**src/rtl/binary_mul_5_arb.sv**
```systemverilog
// binary_mul_5_arb: two-requester round-robin front end for a pipelined 5x5 multiplier.
// Optional issue counter enabled by BINARY_MUL_ARB_CNT_EN.
module binary_mul_5_arb #(
   parameter int LATENCY = 6
) (
   input  logic        clk,
   input  logic        rst_n,
   input  logic        en,
   input  logic [1:0]  req_valid,
   output logic [1:0]  req_ready,
   input  logic [4:0]  req_a0,
   input  logic [4:0]  req_b0,
   input  logic [4:0]  req_a1,
   input  logic [4:0]  req_b1,
   output logic [4:0]  mul_a,
   output logic [4:0]  mul_b,
   output logic        mul_en,
   input  logic [9:0]  mul_p,
   output logic [1:0]  rsp_valid,
   output logic [9:0]  rsp_p
`ifdef BINARY_MUL_ARB_CNT_EN
   ,
   output logic [15:0] issue_cnt
`endif
);
   logic               ptr_q, ptr_d;
   logic [4:0]         mul_a_q, mul_a_d, mul_b_q, mul_b_d;
   logic               mul_en_q, mul_en_d;
   logic [LATENCY:0]   tv_q, tv_d, tid_q, tid_d;
   logic [1:0]         rsp_valid_q, rsp_valid_d;
   logic [9:0]         rsp_p_q, rsp_p_d;
   logic [1:0]         grant;
   logic               acc, acc_id, emit;
`ifdef BINARY_MUL_ARB_CNT_EN
   logic [15:0]        cnt_q, cnt_d;
`endif

   always_comb begin
      grant       = (req_valid == 2'b11) ? (ptr_q ? 2'b10 : 2'b01) : req_valid;
      req_ready   = (en && rst_n) ? grant : 2'b00;
      acc         = |(req_valid & req_ready);
      acc_id      = req_ready[1];
      ptr_d       = acc ? ~acc_id : ptr_q;
      mul_a_d     = acc ? (acc_id ? req_a1 : req_a0) : mul_a_q;
      mul_b_d     = acc ? (acc_id ? req_b1 : req_b0) : mul_b_q;
      mul_en_d    = en;
      tv_d        = en ? {tv_q[LATENCY-1:0], acc} : tv_q;
      tid_d       = en ? {tid_q[LATENCY-1:0], acc_id} : tid_q;
      // a tag leaving the last stage only retires on an enabled cycle
      emit        = en && tv_q[LATENCY];
      rsp_valid_d = emit ? (tid_q[LATENCY] ? 2'b10 : 2'b01) : 2'b00;
      rsp_p_d     = emit ? mul_p : rsp_p_q;
`ifdef BINARY_MUL_ARB_CNT_EN
      cnt_d       = acc ? cnt_q + 16'd1 : cnt_q;
`endif
   end

   always_ff @(posedge clk or negedge rst_n) begin
      if (!rst_n) begin
         ptr_q       <= 1'b0;
         mul_a_q     <= '0;
         mul_b_q     <= '0;
         mul_en_q    <= 1'b0;
         tv_q        <= '0;
         tid_q       <= '0;
         rsp_valid_q <= '0;
         rsp_p_q     <= '0;
`ifdef BINARY_MUL_ARB_CNT_EN
         cnt_q       <= '0;
`endif
      end else begin
         ptr_q       <= ptr_d;
         mul_a_q     <= mul_a_d;
         mul_b_q     <= mul_b_d;
         mul_en_q    <= mul_en_d;
         tv_q        <= tv_d;
         tid_q       <= tid_d;
         rsp_valid_q <= rsp_valid_d;
         rsp_p_q     <= rsp_p_d;
`ifdef BINARY_MUL_ARB_CNT_EN
         cnt_q       <= cnt_d;
`endif
      end
   end

   assign mul_a     = mul_a_q;
   assign mul_b     = mul_b_q;
   assign mul_en    = mul_en_q;
   assign rsp_valid = rsp_valid_q;
   assign rsp_p     = rsp_p_q;
`ifdef BINARY_MUL_ARB_CNT_EN
   assign issue_cnt = cnt_q;
`endif
endmodule

```
**config.mk**
```make
export PLATFORM = ihp-sg13g2
export DESIGN_NAME = binary_mul_5_arb
export DESIGN_NICKNAME = d
export VERILOG_FILES = /design/src/rtl/binary_mul_5_arb.sv
export SDC_FILE = /design/constraint.sdc
export NUM_CORES = 1
export LEC_CHECK = 0
export BUFFER_PORTS_ARGS = -buffer_cell sg13g2_buf_2
export CAP_MARGIN = 5
export CORE_ASPECT_RATIO = 1.75
export CORE_UTILIZATION = 44
export DETAILED_ROUTE_END_ITERATION = 8
export PLACE_DENSITY = 0.72
export SLEW_MARGIN = 10
export SYNTH_ARGS = -nofsm -noshare
export SYNTH_HDL_FRONTEND = slang
export SYNTH_SLANG_ARGS = --single-unit
```
**constraint.sdc**
```tcl
create_clock -name clk -period 0.8 [get_ports clk]
set_input_delay 0.04 -clock clk [delete_from_list [all_inputs] [get_ports clk]]
set_output_delay 0.04 -clock clk [all_outputs]
set_load 0.05 [all_outputs]
```
---- Yosys cells after proc, flatten, opt, wreduce, memory -nomap -nowiden ----
Cells that the tools add are included.
operators by class
  muxes and demuxes ....................... 7
  reduce and logical (&&, ||, !) cells .... 3
  equal/unequal tests ..................... 1
  bitwise logic cells ..................... 2
operators with widths
  operator              number
  $mux W2               5
  $mux W5               2
  $and A2 B2 Y2         1
  $eq A2 B2 Y1 const B  1
  $logic_and A1 B1 Y1   2
  $reduce_or A2 Y1      1
  $not A1 Y1            1
storage, ports and cells
  logic and storage cells ................. 21
  output and inout bits ................... 25
  input port bits ......................... 35
  register bits after elaboration ......... 38

---- Longest topological paths before layout ----
Gate-level depths: netlist of the first run.
  depth in word-level cells ............... 5
  mapped depth ............................ 5
  depth with buffers taken out ............ 3

---- Worst setup path after synthesis of the first run ----
OpenSTA, ideal clock, no wires.
  path type ............................... in2out
  start ................................... input en
  end ..................................... output req_ready[0]
  stages .................................. 4
  arrival ................................. 0.769 ns
  setup slack ............................. -0.009 ns
  data required time ...................... 0.760 ns
  path buffers ............................ 2
  cell sequence ........................... buf_16 -> nand2_1 -> buf_2 -> nor3_1
on the way
  cells in the longest elaborated chain, start to end .. 2
RTL lines
  element              RTL line  source
  start, declared      8         input logic en,
  $logic_and A1 B1 Y1  40        req_ready = (en && rst_n) ? grant : 2'b00;
  $mux W2              40
  end, declared        10        output logic [1:0] req_ready,
No other way between the ends.

---- Worst setup path in the final report of the first run ----
  start ................................... register ptr_q
  end ..................................... register mul_b_q[3], in the netlist mul_b[3]
on the way
  cells in the longest elaborated chain, start to end .. 5
  elaborated cells on any way between the ends .. 6
  classes of those cells .................. mux: 4; bitwise: 1; reduce/logical: 1
RTL lines
  element                   RTL line  source
  start, declared           26        logic ptr_q, ptr_d;
  start signal, assigned    72        ptr_q <= ptr_d;
  $mux W2 (*) (2 in a row)  39        grant = (req_valid == 2'b11) ? (ptr_q ? 2'b10 : 2'b01) : req_valid;
  $mux W2 (*)               40
  $and A2 B2 Y2             41        acc = |(req_valid & req_ready);
  $reduce_or A2 Y1          41
  end signal, assigned      74        mul_b_q <= mul_b_d;
  end, declared             27        logic [4:0] mul_a_q, mul_a_d, mul_b_q, mul_b_d;
Mark *: on every way between the ends. The rest lies on a longest branch, timed or not.
A chain may end at the register's enable or synchronous reset.

==> results of run 1 <==
## final cells by class
type	instances	share of cell area (%)
sequential	38	45.5
clock inverter	2	0.266
timing repair buffer	97	24.8
clock buffer	9	3.19
inverter	13	1.73
multi-input combinational	79	24.5
## cells in the mapped netlist, types with 2 or more instances
cell type  count
buf_1          3
inv_1         13
and2_1        12
dfrbpq_1      38
nand2b_1       2
a22oi_1       10
a221oi_1      10
mux2_1        22
nand2_1        2
nor2_1         2
buf_4          3
o21ai_1       13
buf_2          3
## metal layers
layer | track usage [%] | wire length (um)
Metal2 | 15.9 | 3430
Metal3 | 9.75 | 2720
Metal5 | 0 | 0
Metal4 | 0 | 112
## state kept, by name, summed over array words and instances, names as in the netlist
| name | cells |
|---|---|
| rsp_p | 10 |
| tid_q | 7 |
| tv_q | 7 |
| mul_a | 5 |
| mul_b | 5 |
| rsp_valid | 2 |
| mul_en | 1 |
| ptr_q | 1 |
## worst max-delay path, cell delays in order, from the launching register on
cell and delay (ps):
dfrbpq_2 200, nand2b_2 130, buf_8 100, a221oi_1 160, a22oi_1 80
## cell families after synthesis
kind of cell / share of synthesized area (%)
mux: 13.1
compound gates: 12.5
buf+inv: 6.83
simple gates: 6.77
flops: 60.9
## power breakdown
group | switching (mW) | internal, mW | total (mW)
clock network | 0.399 | 0.419 | 0.818
registers | 0.154 | 3.19 | 3.34
logic | 0.920 | 0.589 | 1.51
total | 1.47 | 4.20 | 5.67
## what timing repair did
item,4_1_cts,5_1_grt
setup endpoints to repair,1,12
hold buffers,9,5
setup buffers,1,2
gates resized for setup,3,8
gates cloned,0,0
pin swaps,0,6
endpoints found under the hold margin,9,5
## how the worst min path moves through the flow
| stage | cells past startpoint | slack (ps) | to | startpoint |
|---|---|---|---|---|
| 3_3_place_gp | 3 | 220 | mul_a[3] | req_a0[3] |
| 4_1_cts | 2 | 4 | rsp_p[6] | mul_p[6] |
| 5_1_grt | 2 | 0.3 | rsp_p[1] | mul_p[1] |
| 2_1_floorplan | 0 | 70 | mul_en | en |
| 3_5_place_dp | 3 | 220 | mul_b[0] | req_b0[0] |
| 6_report | 2 | 20 | rsp_p[9] | mul_p[9] |
## stage by stage
stage                     total power [mW]  setup slack [ps]  TNS (ps)  util, %
after global placement                4.78              39.2         0     55.2
after CTS                             5.68             0.566         0     60.0
after global routing                  5.91             -49.5      -146     62.0
final                                 5.67              7.81         0     62.0
after detailed placement              4.81             -1.49     -1.49     55.2
after floorplan                       4.33              60.9         0        -
==> results.json, run 1 <==
{
  "status": "complete, no violations",
  "stdcell_area_mm2": 0.00409,
  "drv_fanout": 0,
  "drtAntennaViolNets": 0,
  "n_antenna_cell": 0,
  "syn_inst": 140,
  "crit_fanout": 8,
  "clock_sinks": 38,
  "drive_above_1_share_pct": 33.6,
  "grt_pass1_wl_um": 9480,
  "synthDominantCellAreaShare_pct": 60.9,
  "htreeDepth": 3,
  "p_per_area_mw_per_mm2": 1390,
  "ioPinCount": 60,
  "tightest_slew_ps": 220,
  "hpwl_um": 4870,
  "rows": 28,
  "hp-class": "in2reg",
  "crit_path_end_kind": "flip-flop",
  "gp_congestion": 0.570,
  "taps": 0,
  "cp-endpoint": "mul_b[3]",
  "port-buffer-count": 59,
  "syn_to_final_growth_pct": 33.9,
  "syn_area_mm2": 0.00306,
  "hold_viol_final": 0,
  "holdWs_ps": 17.5,
  "vias": 1409,
  "layout_commonest_cell": "buf_2",
  "grt_overflow": 0,
  "start_util_pct": 46.3,
  "p_leak_nw": 189,
  "period_share_pct": 99.0,
  "drcViolationCount": 0,
  "fin_cells": 238,
  "synth-warning-count": 1,
  "ys_top_cells_by_area": "dfrbpq_1, mux2_1, a221oi_1, o21ai_1, and2_1",
  "grt_max_degree": 9,
  "cts_tree": "built",
  "synth_top_cell_by_area": "dfrbpq_1",
  "viasPerCell": 5.92,
  "grt_pass1_vias": 1439,
  "die_h_um": 145,
  "multi_input_area_mm2": 0.00100,
  "cts_buffers": 9,
  "rrSetupSlack_ps": 8,
  "final_cell_mix": "buf_2, dfrbpq_1, mux2_1",
  "dieWidth_um": 98.0,
  "first_pass_iters": 4,
  "worst-r2r-cell-count": 4,
  "fillCellCount": 322,
  "register_area_mm2": 0.00186,
  "wl_per_cell_um": 26.3,
  "ir_drop_uv": 5250,
  "fmax_ghz": 1.26,
  "synth_nets": 175,
  "synth_area_per_cell_um2": 21.8,
  "antenna_found_initial": 0,
  "rsz0062_at_grt": "true",
  "worst_ep_arrival_time_ps": 880,
  "dp.cells": 211,
  "synth-seq-cells": 38,
  "cts_root_buffer": "buf_4",
  "cp.required_ps": 890,
  "drt_iter0_drc": 123,
  "setup_viol": 0,
  "clk-insertion-delay-late_ps": 220,
  "ys.flop_type": "dfrbpq_1",
  "fp.coreArea_mm2": 0.00660,
  "critPathLaunch": "ptr_q",
  "track_usage_pct": 6.26,
  "synth-seq-area-share_pct": 60.9,
  "worstSetupPathType": "reg2reg",
  "r2r_start": "ptr_q",
  "relSlewSlack_pct": 91.2,
  "wl_um": 6260,
  "dpl_cell_area_mm2": 0.00365,
  "die-area_mm2": 0.0142,
  "clk_pin_slew_worst_paths_ps": 40,
  "cp-start-kind": "flip-flop",
  "synth_cell_types": 20,
  "clk_path_buf_depth": 2,
  "finalCriticalPeriod_ps": 792,
  "clock_skew_ps": 2.39,
  "r2r-end": "mul_b[3]",
  "slew_viol_final": 0,
  "max_cap_viol_count": 0,
  "final_nets": 273
}
Note: power is estimated with default switching activity, not from simulation.
==> run 2: changes to the inputs <==
--- a/config.mk
+++ b/config.mk
@@ -11,6 +11,7 @@
 export CORE_UTILIZATION = 44
 export DETAILED_ROUTE_END_ITERATION = 8
 export PLACE_DENSITY = 0.72
+export REMOVE_ABC_BUFFERS = 1
 export SLEW_MARGIN = 10
 export SYNTH_ARGS = -nofsm -noshare
 export SYNTH_HDL_FRONTEND = slang
==> results.json, run 2 (synthesis gave the netlist of run 1 again) <==
{
  "gp_congestion": 0.593,
  "fmax_ghz": 1.15,
  "fp.coreArea_mm2": 0.00660,
  "hp-start": "mul_p[9]",
  "critPathLaunch": "ptr_q",
  "hp-class": "in2reg",
  "setup_viol": 12,
  "grt_pass1_wl_um": 10000,
  "fin_cells": 244,
  "port-buffer-count": 59,
  "tightest_slew_ps": 224,
  "period_share_pct": 108,
  "final_cell_mix": "buf_2, dfrbpq_1, mux2_1",
  "grt_max_degree": 9,
  "cts_tree": "built",
  "largest_register_ffs": 10,
  "cp-start-kind": "flip-flop",
  "antenna_found_initial": 0,
  "rsz0062_at_grt": "true",
  "hpwl_um": 5040,
  "layout_commonest_cell": "buf_2",
  "wl_per_cell_um": 27.2,
  "clk_pin_slew_worst_paths_ps": 40,
  "track_usage_pct": 6.68,
  "drt_iter0_drc": 108,
  "die-area_mm2": 0.0142,
  "p_per_area_mw_per_mm2": 1370,
  "relSlewSlack_pct": 91.1,
  "worstSetupPathType": "reg2reg",
  "crit_fanout": 8,
  "n_antenna_cell": 0,
  "drive_above_1_share_pct": 35.7,
  "grt_overflow": 0,
  "r2r_start": "ptr_q",
  "viasPerCell": 6.23,
  "hold_depth": 2,
  "max_cap_viol_count": 0,
  "setup_ws_ps": -67.9,
  "final_nets": 279,
  "dpl_cell_area_mm2": 0.00367,
  "wl_um": 6630,
  "violations": "setup timing",
  "p_leak_nw": 189,
  "die_h_um": 145,
  "htreeDepth": 3,
  "drv_fanout": 0,
  "crit_path_end_kind": "flip-flop",
  "clk_path_buf_depth": 2,
  "status": "finished with violations",
  "first_pass_iters": 4,
  "fillCellCount": 309,
  "worst-r2r-cell-count": 5,
  "clock_skew_ps": 5.93,
  "stdcell_area_mm2": 0.00416,
  "cp.required_ps": 890,
  "cts_buffers": 9,
  "vias": 1520,
  "drcViolationCount": 0,
  "ioPinCount": 60,
  "ir_drop_uv": 6290,
  "start_util_pct": 46.3,
  "clk-insertion-delay-late_ps": 220,
  "syn_to_final_growth_pct": 36.2,
  "dp.cells": 211,
  "dieWidth_um": 98.0,
  "drtAntennaViolNets": 0,
  "grt_pass1_vias": 1477,
  "cts_root_buffer": "buf_4",
  "clock_sinks": 38,
  "rows": 28,
  "finalSetupTns_ps": -579,
  "worst_ep_arrival_time_ps": 960,
  "taps": 0,
  "slew_viol_final": 0,
  "finalCriticalPeriod_ps": 868,
  "hold_viol_final": 0
}
-- run 2: metal layers --
metal,vias up,routed length [um],global-route usage (%)
Metal4,0,548,0.403
Metal3,94,2910,9.85
Metal1,736,-,-
Metal2,690,3170,17.3
Metal5,-,0,0
-- run 2: final timing paths --
kind,endpoint,slack [ps]
worst min-delay path,rsp_p[9],20
worst max-delay path,mul_a[1],-70
max in group asynchronous,rsp_p[6],310
min in group asynchronous,ptr_q,40
worst max register to register,mul_a[1],-70
worst min register to register,rsp_valid[0],280
-- run 2: repair_timing --
action	CTS	global route
hold buffers	9	5
setup endpoints to repair	9	10
pin swaps	0	5
hold endpoints to repair	9	5
gates resized for setup	6	5
setup buffers	2	6
-- run 2: power by group --
group,total [mW],switching (mW),internal [mW]
Sequential,3.35,0.160,3.19
Clock,0.822,0.403,0.419
Combinational,1.54,0.932,0.608
-- run 2: layout make-up --
type                    count  area (um2)  share of cell area (%)
clock buffers               9         131                    3.14
clock inverters             2        10.9                   0.261
inverters                  13        70.8                    1.70
multi-input cells          79        1000                    24.1
flip-flops and latches     38        1860                    44.7
repair buffers            103        1090                    26.1
-- run 2: through the flow --
step | utilization (%) | setup slack [ps] | power, mW | hold WS (ps)
after floorplan | - | -105 | 4.28 | 72.2
after global placement | 55.6 | 32.4 | 4.78 | 217
after detailed placement | 55.6 | -35.2 | 4.83 | 218
after CTS | 60.7 | -70.0 | 5.71 | 3.00
after global routing | 63.0 | -130 | 5.98 | 2.58
final | 63.0 | -67.9 | 5.71 | 19.7
-- run 2: worst max-delay path, cell delays in order (launching register included) --
cell and delay (ps):
dfrbpq_2 190, buf_2 80, nand2b_2 130, buf_8 100, a221oi_1 140, a22oi_1 100
==> run 3: changes to the inputs <==
--- a/config.mk
+++ b/config.mk
@@ -10,7 +10,7 @@
 export CORE_ASPECT_RATIO = 1.75
 export CORE_UTILIZATION = 44
 export DETAILED_ROUTE_END_ITERATION = 8
-export PLACE_DENSITY = 0.72
+export PLACE_DENSITY = 0.8
 export REMOVE_ABC_BUFFERS = 1
 export SLEW_MARGIN = 10
 export SYNTH_ARGS = -nofsm -noshare
==> results.json, run 3 (synthesis gave the netlist of run 1 again) <==
{
  "n_antenna_cell": 0,
  "max_cap_viol_count": 0,
  "final_nets": 272,
  "grt_max_degree": 9,
  "taps": 0,
  "dieWidth_um": 98.0,
  "clk_path_buf_depth": 2,
  "rrSetupSlack_ps": 4,
  "fp.coreArea_mm2": 0.00660,
  "clock_skew_ps": 2.87,
  "fmax_ghz": 1.26,
  "wl_per_cell_um": 26.8,
  "hold_viol_final": 0,
  "vias": 1456,
  "finalCriticalPeriod_ps": 796,
  "rsz0062_at_grt": "true",
  "holdWs_ps": 19.2,
  "layout_commonest_cell": "buf_2",
  "cts_tree": "built",
  "slew_viol_final": 0,
  "cp.required_ps": 890,
  "gp_congestion": 0.558,
  "tightest_slew_ps": 233,
  "relSlewSlack_pct": 90.7,
  "crit_path_end_kind": "flip-flop",
  "ioPinCount": 60,
  "fillCellCount": 329,
  "period_share_pct": 99.6,
  "register_area_mm2": 0.00186,
  "port-buffer-count": 59,
  "cts_root_buffer": "buf_4",
  "drtAntennaViolNets": 0,
  "cp-start-kind": "flip-flop",
  "track_usage_pct": 6.43,
  "antenna_found_initial": 0,
  "drcViolationCount": 0,
  "largest_register_ffs": 10,
  "drive_above_1_share_pct": 33.3,
  "setup_viol": 0,
  "grt_pass1_wl_um": 9630,
  "rows": 28,
  "first_pass_iters": 4,
  "worstSetupPathType": "reg2reg",
  "cts_buffers": 9,
  "status": "complete, no violations",
  "start_util_pct": 46.3,
  "hp-class": "in2reg",
  "die_h_um": 145,
  "hpwl_um": 4800,
  "clock_sinks": 38,
  "drt_iter0_drc": 124,
  "die-area_mm2": 0.0142,
  "ir_drop_uv": 8850,
  "report.power.total_mw": 5.65,
  "p_leak_nw": 191,
  "clk-insertion-delay-late_ps": 220,
  "viasPerCell": 6.14,
  "p_per_area_mw_per_mm2": 1400,
  "grt_pass1_vias": 1421,
  "cpMaxStageDelayCell": "dfrbpq_2",
  "wl_um": 6340,
  "drv_fanout": 0,
  "syn_to_final_growth_pct": 32.3,
  "final_cell_mix": "buf_2, dfrbpq_1, mux2_1",
  "worstPathCellList": "nand2b_2 -> buf_8 -> a221oi_1 -> a22oi_1",
  "htreeDepth": 3,
  "grt_overflow": 0,
  "worst_ep_arrival_time_ps": 890,
  "multi_input_area_mm2": 0.00100,
  "cpPeakStageDelay_ps": 200,
  "clk_pin_slew_worst_paths_ps": 40,
  "crit_fanout": 8
}
## run 3: cell types whose count changed in the layout (fill, tap and decap cells not counted)
cell and delta:
buf_4 -1, buf_8 -2, buf_1 +3, buf_2 -5, dlygate4sd3_1 -2
## run 3: repair_timing
action,in CTS,in global routing
setup endpoints to repair,4,12
pin swaps,0,10
setup buffers,1,2
hold buffers,8,4
hold endpoints to repair,8,4
resized for setup,6,5
## run 3: worst paths after layout
check / depth (start not counted) / from / end
setup / recovery: 4 / ptr_q / mul_a[1]
hold / removal: 2 / mul_p[0] / rsp_p[0]
setup reg to reg: 4 / ptr_q / mul_a[1]
hold reg to reg: 1 / tid_q[6] / rsp_valid[0]
max in group asynchronous: 3 / rst_n / mul_a[1]
min in group asynchronous: 2 / rst_n / tid_q[3]
## run 3: area by class of cell
class                      count  area share [%]
multi-input combinational     79            24.8
clock inverter                 2           0.269
clock buffer                   9            3.23
timing repair buffer          96            23.9
sequential                    38            46.1
inverter                      13            1.75
## run 3: layer usage
layer | up-vias | wire (um) | global-route usage (%) | part of all wire, %
Metal5 | - | 16 | 0 | 0.25
Metal4 | 4 | 402 | 0 | 6.3
Metal3 | 67 | 2700 | 9.28 | 43
Metal2 | 662 | 3220 | 17.3 | 51
Metal1 | 723 | - | - | -
## run 3: critical path, delay by kind of cell (launching register included)
kind	cells	cell delay (ps)
flip-flops	1	200
AND/OR/NAND/NOR	1	120
AO/OA/AOI/OAI	2	250
buffers and inverters	1	90
## run 3: per-stage QoR
step           TNS [ps]  worst slack (ps)  util [%]  area (um2)  std cells
2_1_floorplan      -160              -105         -        2920        130
3_3_place_gp          0              46.6      55.0        3630        212
4_1_cts           -1.17             -1.17      59.7        3940        232
5_1_grt            -223             -62.6      61.3        4050        237
6_report              0              3.59      61.3        4050        237
3_5_place_dp      -30.1             -26.6      55.0        3630        212
## run 3: power breakdown
group          switching, mW  internal [mW]  total, mW
combinational          0.921          0.571       1.49
clock                  0.395          0.419      0.814
sequential             0.156           3.19       3.34
